--- src/rtl/lzrw1_pkg.sv ---
// ---------------------------------------------------------------------------
// lzrw1_pkg
//
// Shared definitions for the LZRW1 match-candidate lookup blocks.
//
// Contents:
//   POS_W       width of an input byte position
//   IDX_W       hash index width; the pointer table holds 2**IDX_W entries
//   MAX_OFFSET  largest match offset the compressor can encode
//   OFF_W       width of the reported offset field
//   state_t     sequencer states
//   ptr_entry_t one pointer-table word: {valid, pos}
//   make_entry  builds a valid table word from a position
// ---------------------------------------------------------------------------
package lzrw1_pkg;

   localparam int POS_W      = 16;
   localparam int IDX_W      = 12;
   localparam int MAX_OFFSET = 4095;
   localparam int OFF_W      = 12;
   localparam int TBL_DEPTH  = 1 << IDX_W;

   // One encoding per phase of a lookup; CLEAR owns the table after reset.
   typedef enum logic [2:0] {
      ST_CLEAR,
      ST_IDLE,
      ST_HASH,
      ST_RDATA,
      ST_OUT
   } state_t;

   // A table word. The valid bit separates "never written since the last
   // clear" from a genuine stored position of zero.
   typedef struct packed {
      logic             valid;
      logic [POS_W-1:0] pos;
   } ptr_entry_t;

   // Builds the word written back after every lookup.
   function automatic ptr_entry_t make_entry(input logic [POS_W-1:0] pos);
      ptr_entry_t e;
      e.valid = 1'b1;
      e.pos   = pos;
      return e;
   endfunction

endpackage

--- src/rtl/lzrw1_offset_check.sv ---
// ---------------------------------------------------------------------------
// lzrw1_offset_check
//
// Purely combinational match validation. Given the table word read for a
// key and the current position, produces the candidate position, the
// match offset and whether the candidate is usable as a match.
//
// Ports:
//   entry   in  table word {valid, pos} read for this key
//   pos     in  position of the current key
//   cand    out stored position, forced to 0 when the entry is invalid
//   offset  out low OFF_W bits of (pos - cand), wrapping in POS_W bits
//   hit     out entry valid and 1 <= (pos - cand) <= MAX_OFFSET
// ---------------------------------------------------------------------------
module lzrw1_offset_check
   import lzrw1_pkg::*;
(
   input  ptr_entry_t        entry,
   input  logic [POS_W-1:0]  pos,
   output logic [POS_W-1:0]  cand,
   output logic [OFF_W-1:0]  offset,
   output logic              hit
);

   logic [POS_W-1:0] diff;

   // The subtraction wraps in POS_W bits, so a candidate stored just before
   // the position counter rolled over still yields a small forward distance.
   // A distance of zero would point at the current byte itself and is never
   // a usable match; anything beyond MAX_OFFSET cannot be encoded.
   always_comb begin
      cand   = entry.valid ? entry.pos : '0;
      diff   = pos - cand;
      offset = diff[OFF_W-1:0];
      hit    = entry.valid && (diff != '0) && (diff <= POS_W'(MAX_OFFSET));
   end

endmodule

--- src/rtl/lzrw1_hash_ctrl.sv ---
// ---------------------------------------------------------------------------
// lzrw1_hash_ctrl
//
// Sequencer for the LZRW1 match-candidate lookup. Takes a 3-byte key and
// its position, drives the external combinational hash unit, reads the
// pointer table at the hash index, writes the new position back to the
// same entry and presents the previous position with a validated offset.
// After reset, and on clear_req, it walks the whole table writing zeros.
//
// Ports:
//   clk, reset          clock; synchronous active-high reset
//   clear_req           full table clear request, honoured only in IDLE
//   clear_busy          high while the table is being cleared
//   in_valid/in_ready   key handshake
//   in_key              3 key bytes, [7:0] is the first byte
//   in_pos              position of in_key[7:0]
//   hash_key            key presented to the hash unit (0 when unused)
//   hash_idx            hash unit result, combinational on hash_key
//   tbl_addr            pointer-table address
//   tbl_rd_en           read strobe; tbl_rdata is valid the next cycle
//   tbl_rdata           table read data {valid, pos}
//   tbl_wr_en/tbl_wdata table write strobe and data {valid, pos}
//   out_valid/out_ready result handshake
//   out_pos             echoed key position
//   out_cand            stored position, 0 if the entry was invalid
//   out_offset          low 12 bits of (out_pos - out_cand)
//   out_hit             candidate is a legal match
// ---------------------------------------------------------------------------
module lzrw1_hash_ctrl
   import lzrw1_pkg::*;
(
   input  logic              clk,
   input  logic              reset,
   input  logic              clear_req,
   output logic              clear_busy,
   input  logic              in_valid,
   output logic              in_ready,
   input  logic [23:0]       in_key,
   input  logic [POS_W-1:0]  in_pos,
   output logic [23:0]       hash_key,
   input  logic [IDX_W-1:0]  hash_idx,
   output logic [IDX_W-1:0]  tbl_addr,
   output logic              tbl_rd_en,
   input  logic [POS_W:0]    tbl_rdata,
   output logic              tbl_wr_en,
   output logic [POS_W:0]    tbl_wdata,
   output logic              out_valid,
   input  logic              out_ready,
   output logic [POS_W-1:0]  out_pos,
   output logic [POS_W-1:0]  out_cand,
   output logic [OFF_W-1:0]  out_offset,
   output logic              out_hit
);

   localparam logic [IDX_W-1:0] LAST_ADDR = IDX_W'(TBL_DEPTH - 1);

   state_t            state_q;
   state_t            state_d;

   logic [IDX_W-1:0]  cnt_q;
   logic [23:0]       key_q;
   logic [POS_W-1:0]  pos_q;
   logic [IDX_W-1:0]  idx_q;

   logic [POS_W-1:0]  out_pos_q;
   logic [POS_W-1:0]  out_cand_q;
   logic [OFF_W-1:0]  out_offset_q;
   logic              out_hit_q;

   ptr_entry_t        rd_entry;
   ptr_entry_t        wr_entry;
   logic [POS_W-1:0]  chk_cand;
   logic [OFF_W-1:0]  chk_offset;
   logic              chk_hit;

   // The table word returned during RDATA and the word written back in the
   // same cycle. The RAM reads before it writes, so the old entry is seen.
   assign rd_entry = ptr_entry_t'(tbl_rdata);
   assign wr_entry = make_entry(pos_q);

   lzrw1_offset_check u_offset_check (
      .entry  (rd_entry),
      .pos    (pos_q),
      .cand   (chk_cand),
      .offset (chk_offset),
      .hit    (chk_hit)
   );

   // State register. Reset always lands in CLEAR so the table never holds
   // stale pointers from before the reset.
   always_ff @(posedge clk) begin
      if (reset) begin
         state_q <= ST_CLEAR;
      end else begin
         state_q <= state_d;
      end
   end

   // Next-state logic. A clear request in IDLE takes priority over a key
   // offered in the same cycle; the key stays with the producer.
   always_comb begin
      state_d = state_q;
      case (state_q)
         ST_CLEAR: begin
            if (cnt_q == LAST_ADDR) begin
               state_d = ST_IDLE;
            end
         end
         ST_IDLE: begin
            if (clear_req) begin
               state_d = ST_CLEAR;
            end else if (in_valid) begin
               state_d = ST_HASH;
            end
         end
         ST_HASH: begin
            state_d = ST_RDATA;
         end
         ST_RDATA: begin
            state_d = ST_OUT;
         end
         ST_OUT: begin
            if (out_ready) begin
               state_d = ST_IDLE;
            end
         end
         default: begin
            state_d = ST_CLEAR;
         end
      endcase
   end

   // Output decode. Every strobe and address is a pure function of the
   // state and the registered datapath, except in_ready (which drops as
   // soon as clear_req is seen) and the HASH-phase address, which comes
   // straight from the combinational hash unit so the read is issued in
   // the same cycle the key is presented.
   always_comb begin
      clear_busy = 1'b0;
      in_ready   = 1'b0;
      hash_key   = '0;
      tbl_addr   = '0;
      tbl_rd_en  = 1'b0;
      tbl_wr_en  = 1'b0;
      tbl_wdata  = '0;
      out_valid  = 1'b0;
      case (state_q)
         ST_CLEAR: begin
            clear_busy = 1'b1;
            tbl_wr_en  = 1'b1;
            tbl_addr   = cnt_q;
         end
         ST_IDLE: begin
            in_ready = !clear_req;
         end
         ST_HASH: begin
            hash_key  = key_q;
            tbl_rd_en = 1'b1;
            tbl_addr  = hash_idx;
         end
         ST_RDATA: begin
            tbl_wr_en = 1'b1;
            tbl_addr  = idx_q;
            tbl_wdata = wr_entry;
         end
         ST_OUT: begin
            out_valid = 1'b1;
         end
         default: begin
            clear_busy = 1'b0;
         end
      endcase
   end

   // Datapath registers. The clear counter wraps back to zero after the
   // last address, but it is also zeroed explicitly on a clear request so
   // a restart never depends on where it happened to stop. The result
   // registers are loaded once in RDATA and then hold, which keeps out_*
   // stable for however long the consumer stalls in OUT.
   always_ff @(posedge clk) begin
      if (reset) begin
         cnt_q        <= '0;
         key_q        <= '0;
         pos_q        <= '0;
         idx_q        <= '0;
         out_pos_q    <= '0;
         out_cand_q   <= '0;
         out_offset_q <= '0;
         out_hit_q    <= 1'b0;
      end else begin
         case (state_q)
            ST_CLEAR: begin
               cnt_q <= cnt_q + IDX_W'(1);
            end
            ST_IDLE: begin
               if (clear_req) begin
                  cnt_q <= '0;
               end else if (in_valid) begin
                  key_q <= in_key;
                  pos_q <= in_pos;
               end
            end
            ST_HASH: begin
               idx_q <= hash_idx;
            end
            ST_RDATA: begin
               out_pos_q    <= pos_q;
               out_cand_q   <= chk_cand;
               out_offset_q <= chk_offset;
               out_hit_q    <= chk_hit;
            end
            default: begin
               cnt_q <= cnt_q;
            end
         endcase
      end
   end

   assign out_pos    = out_pos_q;
   assign out_cand   = out_cand_q;
   assign out_offset = out_offset_q;
   assign out_hit    = out_hit_q;

endmodule

--- config.mk ---
export PLATFORM = asap7
export DESIGN_NAME = lzrw1_hash_ctrl
export DESIGN_NICKNAME = d
export VERILOG_FILES = /design/src/rtl/lzrw1_pkg.sv /design/src/rtl/lzrw1_offset_check.sv /design/src/rtl/lzrw1_hash_ctrl.sv
export SDC_FILE = /design/constraint.sdc
export NUM_CORES = 1
export LEC_CHECK = 0
export ABC_AREA = 1
export BUFFER_PORTS_ARGS = -buffer_cell BUFx2_ASAP7_75t_R
export CORE_MARGIN = 0.75
export CORE_UTILIZATION = 30
export CORNER = BC
export CTS_CLUSTER_SIZE = 25
export DETAILED_ROUTE_END_ITERATION = 10
export PLACE_DENSITY_LB_ADDON = 0.2
export SYNTH_ARGS = -nofsm -noshare
export SYNTH_HDL_FRONTEND = slang
export SYNTH_SLANG_ARGS = --single-unit
--- constraint.sdc ---
# times in ps, capacitances in fF
create_clock -name clk -period 305 [get_ports clk]
set_input_delay 61 -clock clk [delete_from_list [all_inputs] [get_ports clk]]
set_output_delay 61 -clock clk [all_outputs]
set_load 10 [all_outputs]
==> metrics, run 1 <==
run status=completed; Crit-path slowest cell=DFFHQNx2; Internal=800 uW; Overflow after GRT=0; vias after detailed routing=between 7k and 8k; Die ar.=378 um^2; # setup viols final=0; DP Wirelength=about 1800 um; pwr dens=10000 mW/mm^2; row count=between 60 and 70; worst-path fanout max=24; minimum clock period=302 ps; Post-Layout Inst Area=~120 um^2; Synth Net Count=between 800 and 900; Final Skew=4.39 ps; fraction of layout cells with a size suffix above 1=a little over two fifths; dpl cell area=~110 um^2; Post-Syn Instances=807; cell count along the critical path=7; critical path type=reg2out; placed cell count=1098; largest net degree at the start of global routing=66; Clk pin slew, worst setup/hold paths=27 ps; FF+latch count, synth=112; worst-path cell chain=NAND2x1 -> NOR2x1 -> BUFx3 -> INVx1 -> BUFx10 -> NOR2x1 -> BUFx6f; clock latency on the worst-skew pair=53 ps; relative slew slack=a little under three quarters; Core ar.=319 um^2; critical path's most frequent cell=NOR2x1; Hold Crit Class=in2reg; RSZ-0062 raised after global routing=true; Mapped Avg Cell Area=0.120 um^2; Peak VDD IR=3380 uV; Flop pwr share=49.1%; Worst setup SP type=register; worst hold stages=2; fmax=about 3300 MHz; max-cap viol count=0; P_sw=372 uW; Final #Nets=approximately 1.1k; router iterations before antenna repair=3; Net Sw Frac=31.7%; CTS tree=done; final hold vios=0; via/cell ratio=6.35; Worst setup EP type=output port; Leak=about 81 nW; Port-buffer cells=176; CP max stage delay=51 ps; vias in the first global route=6823; gpl congestion=0.570; first-pass GRT wire length=3560 um; IO Count=177; CTS root buffer=BUFx4; final std cells w/o fill=1122; Slew @ Worst Pin=92.8 ps; period utilisation layout=99.0%; cell family with most CP delay=buffers and inverters; Routed WL=2290 um; Critical path buffers and inverters=4; arrival time at the worst endpoint=241 ps; Worst Reg2Reg Path Length in Cells=13; # diodes=0; combinational power share=21.5%; Horiz. Die Dim=between 15 and 20 um; GRT Total Usage=about 7.4%; H-tree depth=3; clock network fraction of design power=29.4%; CTS Sinks=112; Warnings, synthesis=1; # fillers=between 1.5k and 2k; DR WL/cell=2.04 um; CTS Hold Bufs=0; synth unique cells=34; area delta synth->final=20.8%; cts bufs inserted=9; CP required=244 ps; Die H=19.4 um; DR iter-0 viols=119; sequential area share after synthesis=between 30% and 40%; Post-Syn Area=96.5 um^2; starting density of the core=between 30 and 40%; final max-slew violation count=0; Clock Path Buffers=2; Final ANT Viol Nets=0; DRC=0
==> what timing repair did <==
action / 4_1_cts / 5_1_grt
endpoints found under the setup margin: 47 / 34
gates resized for setup: 17 / 50
setup buffers: 4 / 4
==> layout by cell type, fill, tap and decap left out, types with 2 or more instances in the layout <==
master    netlist  routed
AND2x2         42      42
AND3x1         10       9
AND4x1          3       3
AO21x1         24      24
AO221x1        12      12
AOI21x1        49      49
BUFx12          0       2
BUFx2          38     137
BUFx3           1      55
BUFx4           0       9
BUFx6f          2      16
DFFHQNx1      112     111
INVx1         132     130
INVx2           4       6
INVx3           1       2
INVx6           0       2
MAJx2           3       3
NAND2x1        96      95
NAND2x2         8       9
NAND3x1        10      10
NOR2x1         88      85
NOR2x2          5       8
NOR3x1          2       2
OA211x2        43      43
OA21x2         58      58
OAI21x1        29      29
XOR2x2         25      25
==> power by group through the flow <==
stage	Clock (mW)	Combinational [mW]	Sequential (mW)
3_3_place_gp	0	0.249	0.598
6_report	0.344	0.252	0.575
4_1_cts	0.352	0.251	0.576
2_1_floorplan	0	0.202	0.597
3_5_place_dp	0	0.249	0.598
5_1_grt	0.369	0.265	0.576
==> worst paths after layout <==
path	end	start	slack [ps]
setup reg to reg	out_hit	pos_q[0]	45
hold / removal	key_q[20]	in_key[20]	25
setup / recovery	hash_key[2]	state_q[0]	3
hold reg to reg	cnt_q[3]	cnt_q[3]	45
==> flip-flops by register name, summed over array words and instances, names as in the netlist <==
name,count
cnt_q,12
idx_q,12
key_q,24
out_cand,16
out_hit,1
out_offset,12
out_pos,16
pos_q,16
state_q,3
==> stage by stage <==
step | worst slack [ps] | TNS (ps) | utilization (%) | total power, mW | hold WS (ps)
2_1_floorplan | 21.9 | 0 | - | 0.799 | 42.7
3_3_place_gp | 7.67 | 0 | 35.2 | 0.847 | 44.9
3_5_place_dp | 6.28 | 0 | 35.2 | 0.847 | 44.5
4_1_cts | -2.25 | -5.67 | 36.0 | 1.18 | 21.9
5_1_grt | -4.03 | -22.1 | 36.5 | 1.21 | 19.8
6_report | 3.12 | 0 | 36.5 | 1.17 | 25.0
==> kinds of logic (layout without fill, tap and decap cells) <==
kind of cell / Yosys count / count (layout) / synth area share (%)
adders and majority gates: 4 / 4 / 0.619
AOI/OAI and AO/OA: 216 / 216 / 25.0
DFF: 112 / 112 / 33.8
xor gates and xnor gates: 27 / 27 / 4.52
and+or+nand+nor: 269 / 269 / 26.2
buffers and inverters: 179 / 362 / 9.84
==> routing by layer <==
metal | routed length [um] | part of all wire (%) | track usage [%]
M2 | 972 | 43 | 17.3
M3 | 1050 | 46 | 14.0
M4 | 161 | 7.0 | 2.42
M5 | 103 | 4.5 | 2.42
M6 | 0 | 0 | 0
M7 | 0 | 0 | 0
==> cell type report <==
type                    count  area [um^2]  share of cell area, %
clock buffers              11         1.39                   1.19
multi-input cells         516         54.7                   46.9
flip-flops and latches    112         32.7                   28.0
well taps                 132         3.85                   3.30
repair buffers            209         17.3                   14.9
inverters                 137         6.11                   5.24
clock inverters             5        0.554                  0.475
==> cell usage after synthesis <==
cell	number	share of area, %
BUFx12f	1	0.27
OR5x1	1	0.12
OA211x2	43	5.2
OA21x2	58	6.1
AND2x4	1	0.15
AOI221x1	1	0.21
INVx3	1	0.076
NAND2x1	96	8.7
XOR2x1	1	0.18
NAND2x2	8	1.2
AND4x1	3	0.32
NAND3x1	10	1.7
AOI21x1	49	5.9
OR3x1	1	0.091
BUFx3	1	0.091
INVx1	132	6.0
AND3x1	10	0.91
XOR2x2	25	4.2
BUFx2	38	2.9
DFFHQNx1	112	34
OR2x2	1	0.091
NOR2x2	5	0.76
XNOR2x1	1	0.18
AND2x2	42	3.8
BUFx6f	2	0.30
AO221x1	12	1.8
FAx1	1	0.21
OAI21x1	29	3.5
MAJx2	3	0.41
NOR3x1	2	0.33
NOR2x1	88	8.0
OR4x1	1	0.11
AO21x1	24	2.2
INVx2	4	0.24
Power figures use the tool's default switching activity.
==> run 2: changes to the inputs <==
- CORE_MARGIN: 0.75 -> unset
- GPL_ROUTABILITY_DRIVEN: unset -> 0
- MAX_ROUTING_LAYER: unset -> M5
==> run 2 against run 1 <==
Clock power down 6.1%. Clock skew is essentially flat. Register-to-register slack gained 6 ps. Total power down 1.9%. Combinational power hardly changed. Fmax is 3.4% higher. Utilization is 0.29 points lower.
==> metrics, run 2 (synthesized netlist as in run 1, its figures left out) <==
run status=completed (unchanged); arrival time at the worst endpoint=231 ps (was 241 ps); Net Sw Frac=31.4% (was 31.7%); Core Util, Final=36.2% (was 36.5%); worst-path fanout max=24 (unchanged); Leak=78.5 nW (was 81.2 nW); Final #Nets=1057 (was 1060); reg2reg end=out_hit (unchanged); Core ar.=319 um^2 (about the same); row count=66 (unchanged); critical path's most frequent cell=NOR2x1 (unchanged); final max-slew violation count=0 (unchanged); cts bufs inserted=9 (unchanged); # fillers=1657 (was 1645); worst-path cell chain=NAND2x1 -> NOR2x1 -> INVx1 -> BUFx5 -> NOR2x1 -> BUFx2 (was NAND2x1 -> NOR2x1 -> BUFx3 -> INVx1 -> BUFx10 -> NOR2x1 -> BUFx6f); Worst setup SP type=register (unchanged); H-tree depth=3 (unchanged); DP Wirelength=1850 um (was 1790 um); IO Count=177 (unchanged); Die H=19.9 um (was 19.4 um); reg2reg setup slack=51 ps (was 45 ps); GRT Total Usage=9.31% (was 7.39%); Peak VDD IR=2460 uV (was 3380 uV); DR iter-0 viols=114 (was 119); dpl cell area=112 um^2 (about the same); vias in the first global route=6779 (was 6823); pwr dens=9970 mW/mm^2 (was 10000 mW/mm^2); CTS tree=done (unchanged); max-cap viol count=0 (unchanged); Internal=788 uW (was 800 uW); cell family with most CP delay=buffers and inverters (unchanged); Overflow after GRT=0 (unchanged); commonest cells after routing, fill and taps aside=169 x BUFx2, 130 x INVx1, 111 x DFFHQNx1 (was 137 x BUFx2, 130 x INVx1, 111 x DFFHQNx1); Setup crit end=hash_key[9] (was hash_key[2]); total negative setup slack=0 ps (unchanged); first-pass GRT wire length=3530 um (was 3560 um); max FFs per register=24 (unchanged); Horiz. Die Dim=19.9 um (was 19.4 um); Slew @ Worst Pin=95.3 ps (was 92.8 ps); via/cell ratio=6.32 (was 6.35); Routed WL=2320 um (was 2290 um); clock network fraction of design power=28.1% (was 29.4%); Worst Slack Setup Final=13.0 ps (was 3.12 ps); CP max stage delay=54 ps (was 51 ps); P_sw=361 uW (was 372 uW); Clk pin slew, worst setup/hold paths=25 ps (was 27 ps); fraction of layout cells with a size suffix above 1=42.5% (was 42.8%); DR WL/cell=2.07 um (was 2.04 um); Flop pwr share=50.1% (was 49.1%); Critical path buffers and inverters=3 (was 4); CP required=244 ps (about the same); minimum clock period=292 ps (was 302 ps); cell count along the critical path=6 (was 7); fmax=3420 MHz (was 3310 MHz); router iterations before antenna repair=4 (was 3); Place WS=6.53 ps (was 6.28 ps); largest net degree at the start of global routing=34 (was 66); hold_sp=in_pos[1] (was in_key[20]); vias after detailed routing=7067 (was 7127); Crit-path slowest cell=DFFHQNx2 (unchanged); combinational power share=21.8% (was 21.5%); area delta synth->final=19.5% (was 20.8%); WL M2=992 um (was 972 um); # diodes=0 (unchanged); CTS root buffer=BUFx4 (unchanged); clock latency on the worst-skew pair=52 ps (was 53 ps); Worst setup EP type=output port (unchanged); Port-buffer cells=176 (unchanged); r2r startpoint=pos_q[0] (unchanged); relative slew slack=70.2% (was 71.0%); Clock Path Buffers=2 (unchanged); # setup viols final=0 (unchanged); critical path type=reg2out (unchanged); Die ar.=397 um^2 (was 378 um^2); final hold vios=0 (unchanged); commonest non-fill, non-tap cell in the layout=BUFx2 (unchanged); Biggest register=key_q (unchanged); Final ANT Viol Nets=0 (unchanged); CTS Sinks=112 (unchanged); period utilisation layout=95.7% (was 99.0%); Final Skew=4.34 ps (was 4.39 ps); crit path from=state_q[0] (unchanged); Hold Crit Class=in2reg (unchanged); RSZ-0062 raised after global routing=false (was true); M3 wire length=1070 um (was 1050 um); Worst Reg2Reg Path Length in Cells=13 (unchanged); DRC=0 (unchanged); Tot Pwr=1.15 mW (was 1.17 mW); starting density of the core=30.3% (was 30.2%); DR WL M4=139 um (was 161 um); Post-Layout Inst Area=115 um^2 (was 117 um^2)
run 2: cell count changes in the layout (fill, tap and decap cells not counted), moves of 2 or more:
cell / previous run / this run
BUFx2: 137 / 169
BUFx3: 55 / 27
BUFx4f: 0 / 2
BUFx6f: 16 / 9
INVx6: 2 / 0
NOR2x1: 85 / 87
NOR2x2: 8 / 6
run 2: what timing repair did:
action / in CTS / in global routing
gates resized for setup: 6 / 12
hold buffers: 0 / 0
endpoints found under the hold margin: 0 / 0
setup buffers: 3 / 2
endpoints found under the setup margin: 37 / 50
cloned: 0 / 1
run 2: layer usage:
metal,up-vias,share of wire [%],GRT usage [%]
M1,2912,-,-
M2,3714,43,16.6
M3,310,46,13.9
M4,131,6.0,2.16
M5,0,5.1,2.27
M6,0,0,-
M7,-,0,-
run 2: power by group through the flow:
stage | clock network [mW] | registers (mW) | logic (mW)
global placement | 0 | 0.598 | 0.249
CTS | 0.333 | 0.576 | 0.251
detailed placement | 0 | 0.598 | 0.249
floorplan | 0 | 0.597 | 0.202
global route | 0.348 | 0.577 | 0.263
finish | 0.323 | 0.576 | 0.251
run 2: final cells by class:
class / instances / area [um^2] / share of cell area, %
clock buffers: 12 / 1.39 / 1.20
multi-input cells: 516 / 54.6 / 47.3
repair buffers: 206 / 16.1 / 14.0
well taps: 132 / 3.85 / 3.34
inverters: 137 / 6.11 / 5.30
clock inverters: 4 / 0.627 / 0.544
flip-flops and latches: 112 / 32.7 / 28.3
run 2: worst min-delay path by stage:
stage,to,cells past startpoint
after floorplan,cnt_q[3],2
after global placement,cnt_q[3],2
after detailed placement,cnt_q[3],2
after CTS,out_cand[14],3
after global routing,out_cand[14],3
final,pos_q[1],2
run 2: per-stage QoR:
stage	hold WS (ps)	cells
after floorplan	42.7	807
after global placement	44.3	1097
after detailed placement	44.6	1097
after CTS	22.4	1116
after global routing	20.8	1119
final	25.9	1119
run 2: worst register-to-register path, delay by kind of cell (launching register included):
| family | cells | stage delay (ps) |
|---|---|---|
| AOI/OAI and AO/OA | 4 | 52 |
| xor gates and xnor gates | 1 | 26 |
| adders and majority gates | 1 | 33 |
| buffers and inverters | 2 | 28 |
| DFF | 1 | 41 |
| and+or+nand+nor | 5 | 61 |
==> run 3: changes to the inputs <==
- ABC_AREA: 1 -> unset
- clock period: 305 -> 270 ps (I/O delays scaled with it)
==> run 3 against run 2 <==
The flow now finishes with violations (setup timing). Largest cell class unchanged. Largest power group unchanged. Critical path type unchanged. Sequential share of layout area fell by 4.7 points. Clock power rose by 20%. Combinational power fell by 18%. Utilization rose by 4.4 points. Die area rose by 7.2%. Cell area rose by 20%. Clock skew fell by 0.060 ps. Total power rose by 5.7%.
==> metrics, run 3 <==
final hold vios=0 (unchanged); total negative setup slack=-0.343 ps (was 0 ps); commonest non-fill, non-tap cell in the layout=BUFx2 (unchanged); failing checks=setup timing; Core ar.=341 um^2 (was 319 um^2); final max-slew violation count=0 (unchanged); Tot Pwr=1.21 mW (was 1.15 mW); FF+latch count, synth=112 (unchanged); # setup viols final=1 (was 0); CP max stage delay=51 ps (was 54 ps); worst-path fanout max=60 (was 24); row count=68 (was 66); hold_sp=in_key[8] (was in_pos[1]); Top FF cell, synth=DFFHQNx1 (unchanged); vias after detailed routing=8404 (was 7067); Clock Path Buffers=2 (unchanged); Worst Slack Setup Final=-0.343 ps (was 13.0 ps); run status=finished, violations left (was completed); Horiz. Die Dim=20.6 um (was 19.9 um); ys async rst share=0% (unchanged); Critical path buffers and inverters=2 (was 3); CTS tree=done (unchanged); Post-Syn Instances=866 (was 807); largest net degree at the start of global routing=103 (was 34); commonest cells in the netlist=112 x DFFHQNx1, 92 x NAND2x1, 91 x INVx1 (was 132 x INVx1, 112 x DFFHQNx1, 96 x NAND2x1); area delta synth->final=32.8% (was 19.5%); Final #Nets=1191 (was 1057); Die H=20.6 um (was 19.9 um); via/cell ratio=6.69 (was 6.32); reg2reg end=out_hit (unchanged); Worst setup SP type=register (unchanged); Die ar.=426 um^2 (was 397 um^2); fmax=~3700 MHz; relative slew slack=65.6% (was 70.2%); Hold EP=key_q[8] (was pos_q[1]); # diodes=0 (unchanged); fraction of layout cells with a size suffix above 1=57.4% (was 42.5%); starting density of the core=30.6% (was 30.3%); cts bufs inserted=9 (unchanged); worst hold stages=2 (unchanged); Clk pin slew, worst setup/hold paths=30 ps (was 25 ps); Final Skew=4.28 ps (was 4.34 ps); Hold Crit Class=in2reg (unchanged); CP required=216 ps (was 244 ps); max-cap viol count=0 (unchanged); Final ANT Viol Nets=0 (unchanged); DR iter-0 viols=137 (was 114); CTS Hold Bufs=0 (unchanged); commonest cells after routing, fill and taps aside=124 x BUFx2, 123 x BUFx3, 109 x DFFHQNx1 (was 169 x BUFx2, 130 x INVx1, 111 x DFFHQNx1); critical path type=reg2out (unchanged); first-pass GRT wire length=4100 um (was 3530 um); Crit-path slowest cell=DFFHQNx2 (unchanged); Warnings, synthesis=1 (unchanged); Biggest register=key_q (unchanged); GRT Total Usage=9.84% (was 9.31%); area leader, netlist=DFFHQNx1 (unchanged); Place WS=-62.7 ps (was 6.53 ps); Post-Syn Area=104 um^2 (was 96.5 um^2); max FFs per register=24 (unchanged); synth unique cells=39 (was 34); r2r startpoint=pos_q[0] (unchanged); Worst Reg2Reg Path Length in Cells=10 (was 13); minimum clock period=270 ps; IO Count=177 (unchanged); ranking of synthesized cells by area=DFFHQNx1 31%, OA211x2 9.8%, NAND2x1 7.7% (was DFFHQNx1 34%, NAND2x1 8.7%, NOR2x1 8.0%); period utilisation layout=100%; CTS root buffer=BUFx4 (unchanged); arrival time at the worst endpoint=216 ps (was 231 ps); DR WL/cell=2.18 um (was 2.07 um); Overflow after GRT=0 (unchanged); Routed WL=2740 um (was 2320 um); cell family with most CP delay=flip-flops (was buffers and inverters); Synth Net Count=941 (was 882); worst-path cell chain=OR3x2 -> BUFx16f -> NOR2x2 -> BUFx6f (was NAND2x1 -> NOR2x1 -> INVx1 -> BUFx5 -> NOR2x1 -> BUFx2); Leak=108 nW (was 78.5 nW); Worst setup EP type=output port (unchanged); RSZ-0062 raised after global routing=true (was false); Slew @ Worst Pin=110 ps (was 95.3 ps); Port-buffer cells=176 (unchanged); router iterations before antenna repair=4 (unchanged); share of the synthesized area in the top cell type=31.3% (was 33.8%); reg2reg setup slack=0.6 ps (was 51 ps); DRC=0 (unchanged); CTS Sinks=112 (unchanged); Peak VDD IR=4680 uV (was 2460 uV); dominant cell by count in the synthesized netlist=DFFHQNx1 (was INVx1); H-tree depth=3 (unchanged); pwr dens=8770 mW/mm^2 (was 9970 mW/mm^2); vias in the first global route=7716 (was 6779); Mapped Avg Cell Area=0.120 um^2 (about the same); DP Wirelength=1970 um (was 1850 um); sequential area share after synthesis=31.3% (was 33.8%); clock latency on the worst-skew pair=54 ps (was 52 ps)
## run 3: cell types whose count changed after synthesis, moves of 33 or more
cell     before  now
OA211x2      43   88
INVx1       132   91
AOI21x1      49   12
NOR2x1       88   51
BUFx2        38   72
OR2x2         1   34
## run 3: how the worst max path moves through the flow
stage	cells past startpoint	slack, ps	end	from
2_1_floorplan	12	-58	out_hit	tbl_rdata[16]
3_3_place_gp	11	-61	out_hit	tbl_rdata[16]
3_5_place_dp	11	-63	out_hit	tbl_rdata[16]
4_1_cts	5	-2	tbl_wdata[1]	state_q[1]
5_1_grt	4	-14	tbl_wdata[0]	state_q[0]
6_report	4	-0.3	tbl_wdata[2]	state_q[0]
## run 3: kinds of logic (layout without fill, tap and decap cells)
logic type	count (synthesis)	count (layout)	share of synthesized area (%)
AO/OA/AOI/OAI	228	228	26.0
XOR/XNOR	30	30	4.61
buffers and inverters	169	423	9.47
flip-flops	112	112	31.3
adder cells (fa/ha/maj)	3	3	0.447
AND/OR/NAND/NOR	324	324	28.1
## run 3: repair_timing
action | CTS | global route
endpoints found under the setup margin | 58 | 53
resized for setup | 110 | 113
setup buffers | 7 | 23
cloned | 5 | 2
pin swaps | 16 | 13
## run 3: cell type report
class                      count  area (um^2)
tap                          136         3.97
inverter                      91         4.07
clock buffer                  10         1.36
multi-input combinational    585         64.0
timing repair buffer         317         31.4
sequential                   112         32.7
fill                        1724          203
clock inverter                 5        0.919
## run 3: through the flow
step | std cells | instance area [um^2] | utilization, % | hold WS, ps
2_1_floorplan | 866 | 105 | - | 39.1
3_3_place_gp | 1204 | 125 | 36.7 | 40.4
3_5_place_dp | 1204 | 125 | 36.7 | 41.7
4_1_cts | 1231 | 132 | 38.6 | 14.4
5_1_grt | 1256 | 139 | 40.6 | 11.1
6_report | 1256 | 139 | 40.6 | 16.2
## run 3: routing by layer
metal	routed length [um]	vias up	part of all wire (%)	GRT usage (%)
M7	0	-	0	-
M6	0	0	0	-
M3	1320	371	48	15.0
M1	-	3437	-	-
M2	1160	4492	42	17.3
M4	164	104	6.0	2.26
M5	99	0	3.6	2.20
## run 3: power by group
group	internal, mW	switching (mW)
logic	0.112	0.0936
clock network	0.147	0.239
registers	0.622	0.000833
